==> config.mk <==
export PLATFORM = ihp-sg13g2
export DESIGN_NAME = apb_cmd_master
export DESIGN_NICKNAME = d
export VERILOG_FILES = /design/src/rtl/apb_cmd_master.sv
export SDC_FILE = /design/constraint.sdc
export NUM_CORES = 1
export LEC_CHECK = 0
export ABC_AREA = 0
export BUFFER_PORTS_ARGS = -buffer_cell sg13g2_buf_2
export CORE_MARGIN = 25
export CORE_UTILIZATION = 28
export CTS_CLUSTER_SIZE = 8
export DETAILED_ROUTE_END_ITERATION = 7
export PLACE_DENSITY = 0.5
export REMOVE_ABC_BUFFERS = 1
export SLEW_MARGIN = 20
export SYNTH_ARGS = -nofsm -noshare
export SYNTH_HDL_FRONTEND = slang
export SYNTH_SLANG_ARGS = --single-unit
==> constraint.sdc <==
create_clock -name clk -period 2.3 [get_ports clk]
set_input_delay 0.345 -clock clk [delete_from_list [all_inputs] [get_ports clk]]
set_output_delay 0.345 -clock clk [all_outputs]
set_load 0.01 [all_outputs]
==> src/rtl/apb_cmd_master.sv <==
// APB initiator: executes single read/write transfers from a packed host command
// stream and returns a status header (plus read data) for each command.
module apb_cmd_master #(
  parameter int ADDR_W  = 40,
  parameter int TIMEOUT = 16
) (
  input  logic              clk,
  input  logic              reset,
  input  logic [31:0]       cmd_data,
  input  logic              cmd_empty,
  output logic              cmd_rd_en,
  output logic [31:0]       rsp_data,
  output logic              rsp_wr_en,
  input  logic              rsp_full,
  output logic              psel,
  output logic              penable,
  output logic              pwrite,
  output logic [ADDR_W-1:0] paddr,
  output logic [31:0]       pwdata,
  output logic [3:0]        pstrb,
  input  logic [31:0]       prdata,
  input  logic              pready,
  input  logic              pslverr,
  output logic              busy,
  output logic [15:0]       err_count
);

  typedef enum logic [2:0] {
    ST_IDLE     = 3'd0,
    ST_GET_DATA = 3'd1,
    ST_SETUP    = 3'd2,
    ST_ACCESS   = 3'd3,
    ST_RSP_HDR  = 3'd4,
    ST_RSP_DATA = 3'd5
  } state_t;

  localparam logic [1:0] STS_OK      = 2'b00;
  localparam logic [1:0] STS_SLVERR  = 2'b01;
  localparam logic [1:0] STS_TIMEOUT = 2'b10;
  localparam logic [7:0] TO_LAST     = 8'(TIMEOUT - 1);

  state_t      state_r;
  state_t      state_s;
  logic        cmd_rd_s;
  logic        rsp_wr_s;
  logic        acc_done_s;
  logic        acc_tmo_s;
  logic [1:0]  sts_s;
  logic        write_r;
  logic [6:0]  tag_r;
  logic [7:0]  wait_cnt_r;
  logic [31:0] rdata_r;
  logic [31:0] rsp_data_r;
  logic        psel_r;
  logic        penable_r;
  logic        pwrite_r;
  logic [ADDR_W-1:0] paddr_r;
  logic [31:0] pwdata_r;
  logic [3:0]  pstrb_r;
  logic        busy_r;
  logic [15:0] err_count_r;
  logic        unused_s;

  function automatic logic [31:0] build_hdr(input logic [1:0] sts, input logic wr,
                                            input logic [6:0] tag);
    build_hdr = {sts, wr, tag, 22'h0};
  endfunction

  function automatic logic [15:0] sat_inc(input logic [15:0] cnt);
    if (cnt == 16'hFFFF) begin
      sat_inc = cnt;
    end else begin
      sat_inc = cnt + 16'd1;
    end
  endfunction

  assign unused_s = ^cmd_data[1:0];

  // Next-state decode and FIFO handshake requests.
  always_comb begin
    state_s    = state_r;
    cmd_rd_s   = 1'b0;
    rsp_wr_s   = 1'b0;
    acc_done_s = 1'b0;
    acc_tmo_s  = 1'b0;
    case (state_r)
      ST_IDLE: begin
        if (!cmd_empty) begin
          cmd_rd_s = 1'b1;
          state_s  = cmd_data[31] ? ST_GET_DATA : ST_SETUP;
        end else begin
          state_s = ST_IDLE;
        end
      end
      ST_GET_DATA: begin
        if (!cmd_empty) begin
          cmd_rd_s = 1'b1;
          state_s  = ST_SETUP;
        end else begin
          state_s = ST_GET_DATA;
        end
      end
      ST_SETUP: begin
        state_s = ST_ACCESS;
      end
      ST_ACCESS: begin
        // pready wins over the timeout on the last allowed cycle
        if (pready) begin
          acc_done_s = 1'b1;
          state_s    = ST_RSP_HDR;
        end else if (wait_cnt_r == TO_LAST) begin
          acc_tmo_s = 1'b1;
          state_s   = ST_RSP_HDR;
        end else begin
          state_s = ST_ACCESS;
        end
      end
      ST_RSP_HDR: begin
        if (!rsp_full) begin
          rsp_wr_s = 1'b1;
          state_s  = write_r ? ST_IDLE : ST_RSP_DATA;
        end else begin
          state_s = ST_RSP_HDR;
        end
      end
      ST_RSP_DATA: begin
        if (!rsp_full) begin
          rsp_wr_s = 1'b1;
          state_s  = ST_IDLE;
        end else begin
          state_s = ST_RSP_DATA;
        end
      end
      default: begin
        state_s = ST_IDLE;
      end
    endcase
  end

  // Completion status of the current access cycle.
  always_comb begin
    sts_s = STS_TIMEOUT;
    if (acc_done_s) begin
      sts_s = pslverr ? STS_SLVERR : STS_OK;
    end else begin
      sts_s = STS_TIMEOUT;
    end
  end

  // State, APB outputs, response data and error counter.
  always_ff @(posedge clk) begin
    if (reset) begin
      state_r     <= ST_IDLE;
      write_r     <= 1'b0;
      tag_r       <= 7'h0;
      wait_cnt_r  <= 8'h0;
      rdata_r     <= 32'h0;
      rsp_data_r  <= 32'h0;
      psel_r      <= 1'b0;
      penable_r   <= 1'b0;
      pwrite_r    <= 1'b0;
      paddr_r     <= '0;
      pwdata_r    <= 32'h0;
      pstrb_r     <= 4'h0;
      busy_r      <= 1'b0;
      err_count_r <= 16'h0;
    end else begin
      state_r   <= state_s;
      psel_r    <= (state_s == ST_SETUP) || (state_s == ST_ACCESS);
      penable_r <= (state_s == ST_ACCESS);
      busy_r    <= (state_s != ST_IDLE);
      case (state_r)
        ST_IDLE: begin
          if (cmd_rd_s) begin
            write_r  <= cmd_data[31];
            tag_r    <= cmd_data[30:24];
            pwrite_r <= cmd_data[31];
            paddr_r  <= {{(ADDR_W-24){1'b0}}, cmd_data[23:2], 2'b00};
            pstrb_r  <= cmd_data[31] ? 4'hF : 4'h0;
            pwdata_r <= 32'h0;
          end
        end
        ST_GET_DATA: begin
          if (cmd_rd_s) begin
            pwdata_r <= cmd_data;
          end
        end
        ST_SETUP: begin
          wait_cnt_r <= 8'h0;
        end
        ST_ACCESS: begin
          if (acc_done_s || acc_tmo_s) begin
            rsp_data_r <= build_hdr(sts_s, write_r, tag_r);
            rdata_r    <= (acc_done_s && !write_r) ? prdata : 32'h0;
            if (sts_s != STS_OK) begin
              err_count_r <= sat_inc(err_count_r);
            end
          end else begin
            wait_cnt_r <= wait_cnt_r + 8'd1;
          end
        end
        ST_RSP_HDR: begin
          if (rsp_wr_s && !write_r) begin
            rsp_data_r <= rdata_r;
          end
        end
        default: ;
      endcase
    end
  end

  assign cmd_rd_en = cmd_rd_s & ~reset;
  assign rsp_wr_en = rsp_wr_s & ~reset;
  assign rsp_data  = rsp_data_r;
  assign psel      = psel_r;
  assign penable   = penable_r;
  assign pwrite    = pwrite_r;
  assign paddr     = paddr_r;
  assign pwdata    = pwdata_r;
  assign pstrb     = pstrb_r;
  assign busy      = busy_r;
  assign err_count = err_count_r;

endmodule
==> flow_metrics.tcl <==
set metrics [dict create \
    syn2layout_area_growth_pct 34.4 \
    clk_pin_slew_worst_paths_ns 0.03 \
    cp_max_fo 8 \
    die_area_um2 68300 \
    max_freq_ghz 0.589 \
    required_ns 2.54 \
    routed_via_density 5.11 \
    synthMuxAreaShare_pct 0.145 \
    crit_arrival_ns 1.94 \
    relSlewSlack_pct 81.1 \
    reg2regPathDepth 6 \
    drt_iter0_drc 183 \
    hold_path_class "input port to flip-flop" \
    r2r-start "state_r[1]" \
    outcome "complete, but fails checks" \
    drive_above_1_share_pct 21.1 \
    grt_pass1_vias 6364 \
    cp-end-kind "flip-flop" \
    p_leak_nw 1760 \
    violations "max-fanout violations" \
    first_pass_iters 4 \
    dp.cells 1062 \
    cts.sink_count 155 \
    vias 5706 \
    die_h_um 261 \
    wl_mm 30.6 \
    final_nets 1183 \
    grt_max_degree 17 \
    finalMaxSlewViolations 0 \
    hold_buffers 0 \
    final_common_cell "buf_2" \
    synth_cell_types 32 \
    grtUsageTotal_pct 5.90 \
    clock_latency_ns 0.37 \
    p_seq_share_pct 53.0 \
    yosys.area.top_type "dfrbpq_1" \
    power.internal_mw 5.96 \
    fill_cells 2820 \
    hold_depth 2 \
    io_pins 200 \
    hpwl_mm 24.8 \
    clockPowerShare_pct 41.8 \
    clock_path_buffers 3 \
    drv_fanout 1 \
    fin_crit_ns 1.70 \
    grt_pass1_wl_mm 45.6 \
    worst_pin_slew_ns 0.474 \
    yosys-top-cells-area "dfrbpq_1 (61%), a22oi_1 (5.9%), nand2_1 (5.6%)" \
    yosys_warnings 1 \
    yosys.area_share.simple_pct 17.1 \
    root_buffer "buf_8" \
    synth_comb_area_leader "simple AND/OR/NAND/NOR gates" \
    setup_ws_ns 0.603 \
    r2r_end "err_count[7]" \
    setup-tns-final_ns 0 \
    finalSetupViolations 0 \
    vdd_drop_max_uv 5470 \
    power_mw 7.16 \
    hold_viol_final 0 \
    holdWs_ns 0.139 \
    timing.final.crit_share_pct 73.8 \
    dp_slack_ns 0.623 \
    htree_levels 5 \
    port-buffer-count 181 \
    r2r_setup_slack_ns 0.60 \
    start_kind "flip-flop" \
    path_class "flip-flop to flip-flop" \
    max_cap_violations 0 \
    syn_area_per_cell_um2 17.4 \
    cts_tree "done" \
    overflow 0 \
    pwr_density_cell_nw_per_um2 426 \
    post_cts_resized 0 \
    p_switching_mw 1.20 \
    synth_compound_area_share_pct 14.3 \
    rows 55 \
    die_w_um 261 \
    core_area_um2 43800 \
    syn_area_um2 12500 \
    min_to "paddr[6]" \
    ant_nets 0 \
    drc 0 \
    cts_setup_buffers 0 \
    synth_top_area_share_pct 60.7 \
    syn_inst 720 \
    num_antenna_cells 0 \
    nWellTaps 0 \
    synth_seq_cells 155 \
    grt_setup_unrepaired "false" \
    hold_path_startpoint "reset" \
    finClkSkew_ns 0.00854 \
    gp_congestion 0.555 \
    antenna_found_initial 0 \
    synthFlopType "dfrbpq_1" \
    cts_buffers 49 \
    combPwrFrac_pct 5.2 \
    startpoint "state_r[1]" \
    ys_seq_area_share_pct 60.7 \
    switching_share_pct 16.7 \
    synth-xor-area-share_pct 0.697 \
    wire_per_inst_um 27.4 \
    start_util_pct 28.5 \
    final_cell_mix "buf_2 (185), dfrbpq_1 (155), tiehi (155), nand2_1 (97), a21oi_1 (75)" \
    finalNonFillerCells 1116 \
]
==> logic make-up (layout without fill, tap and decap cells) <==
logic type,after synthesis,count (layout)
buf+inv,125,350
mux,1,1
xor+xnor,6,6
compound gates,174,174
other cells,2,173
flops,155,155
simple gates,257,257
==> final cells by class <==
| cell class | instances | area (µm²) | area share, % |
|---|---|---|---|
| Inverter | 46 | 250 | 1.49 |
| Tie cell | 173 | 1260 | 7.47 |
| Timing Repair Buffer | 250 | 2150 | 12.8 |
| Clock buffer | 49 | 1500 | 8.95 |
| Sequential cell | 155 | 7590 | 45.2 |
| Multi-Input combinational cell | 438 | 4030 | 24.0 |
| Clock inverter | 5 | 27.2 | 0.162 |
==> Yosys cell counts (2+ instances only) <==
master    instances
and4_1            5
nand3_1          31
and2_1           10
inv_1            46
nand2_1          97
a22oi_1          68
a21o_1            7
buf_1            66
or3_1             2
buf_4             2
a221oi_1         11
a21oi_1          75
xor2_1            2
dfrbpq_1        155
o21ai_1          13
nor4_1            2
nor2_1           61
nand2b_1          4
xnor2_1           4
or4_1             2
buf_2            10
nor3_1           17
nor2b_1          10
nand4_1           8
and3_1            5
==> power by group through the flow <==
stage	sequential [mW]	clock [mW]	combinational, mW
after global routing	3.80	3.20	0.425
after CTS	3.79	3.07	0.376
after floorplan	3.83	0	0.150
after global placement	3.82	0	0.376
final	3.79	3.00	0.373
after detailed placement	3.83	0	0.376
==> worst max-delay path: stages, from the launching register on <==
cell and delay [ns]:
dfrbpq_1 0.25, nor2b_2 0.19, nand4_1 0.37, a221oi_1 0.34
buf_1 0.22, nand3_1 0.11, a21oi_1 0.08
==> layer usage <==
layer   track usage (%)  wire [µm]
Metal5                0          0
Metal4                0        116
Metal3             10.6      15000
Metal2             13.3      15500
==> flip-flops by register name (all words and copies together) (netlist names) <==
name,count
tag_r,7
rsp_data,32
wait_cnt_r,8
err_count,16
state_r,3
pwdata,32
pstrb,1
rdata_r,32
busy,1
penable,1
paddr,22
==> stage by stage <==
step	utilization, %	cell area, µm²
floorplan	-	13100
finish	38.4	16800
CTS	38.4	16800
detailed placement	34.9	15300
global route	38.4	16800
global placement	34.9	15300
==> worst max path at each step <==
| stage | endpoint | slack, ns | cells after the start |
|---|---|---|---|
| floorplan | rdata_r[0] | 0.50 | 4 |
| finish | err_count[7] | 0.60 | 6 |
| global placement | rdata_r[5] | 0.64 | 7 |
| global route | err_count[9] | 0.44 | 6 |
| CTS | err_count[6] | 0.62 | 6 |
| detailed placement | err_count[6] | 0.62 | 6 |
Power figures use the tool's default switching activity.
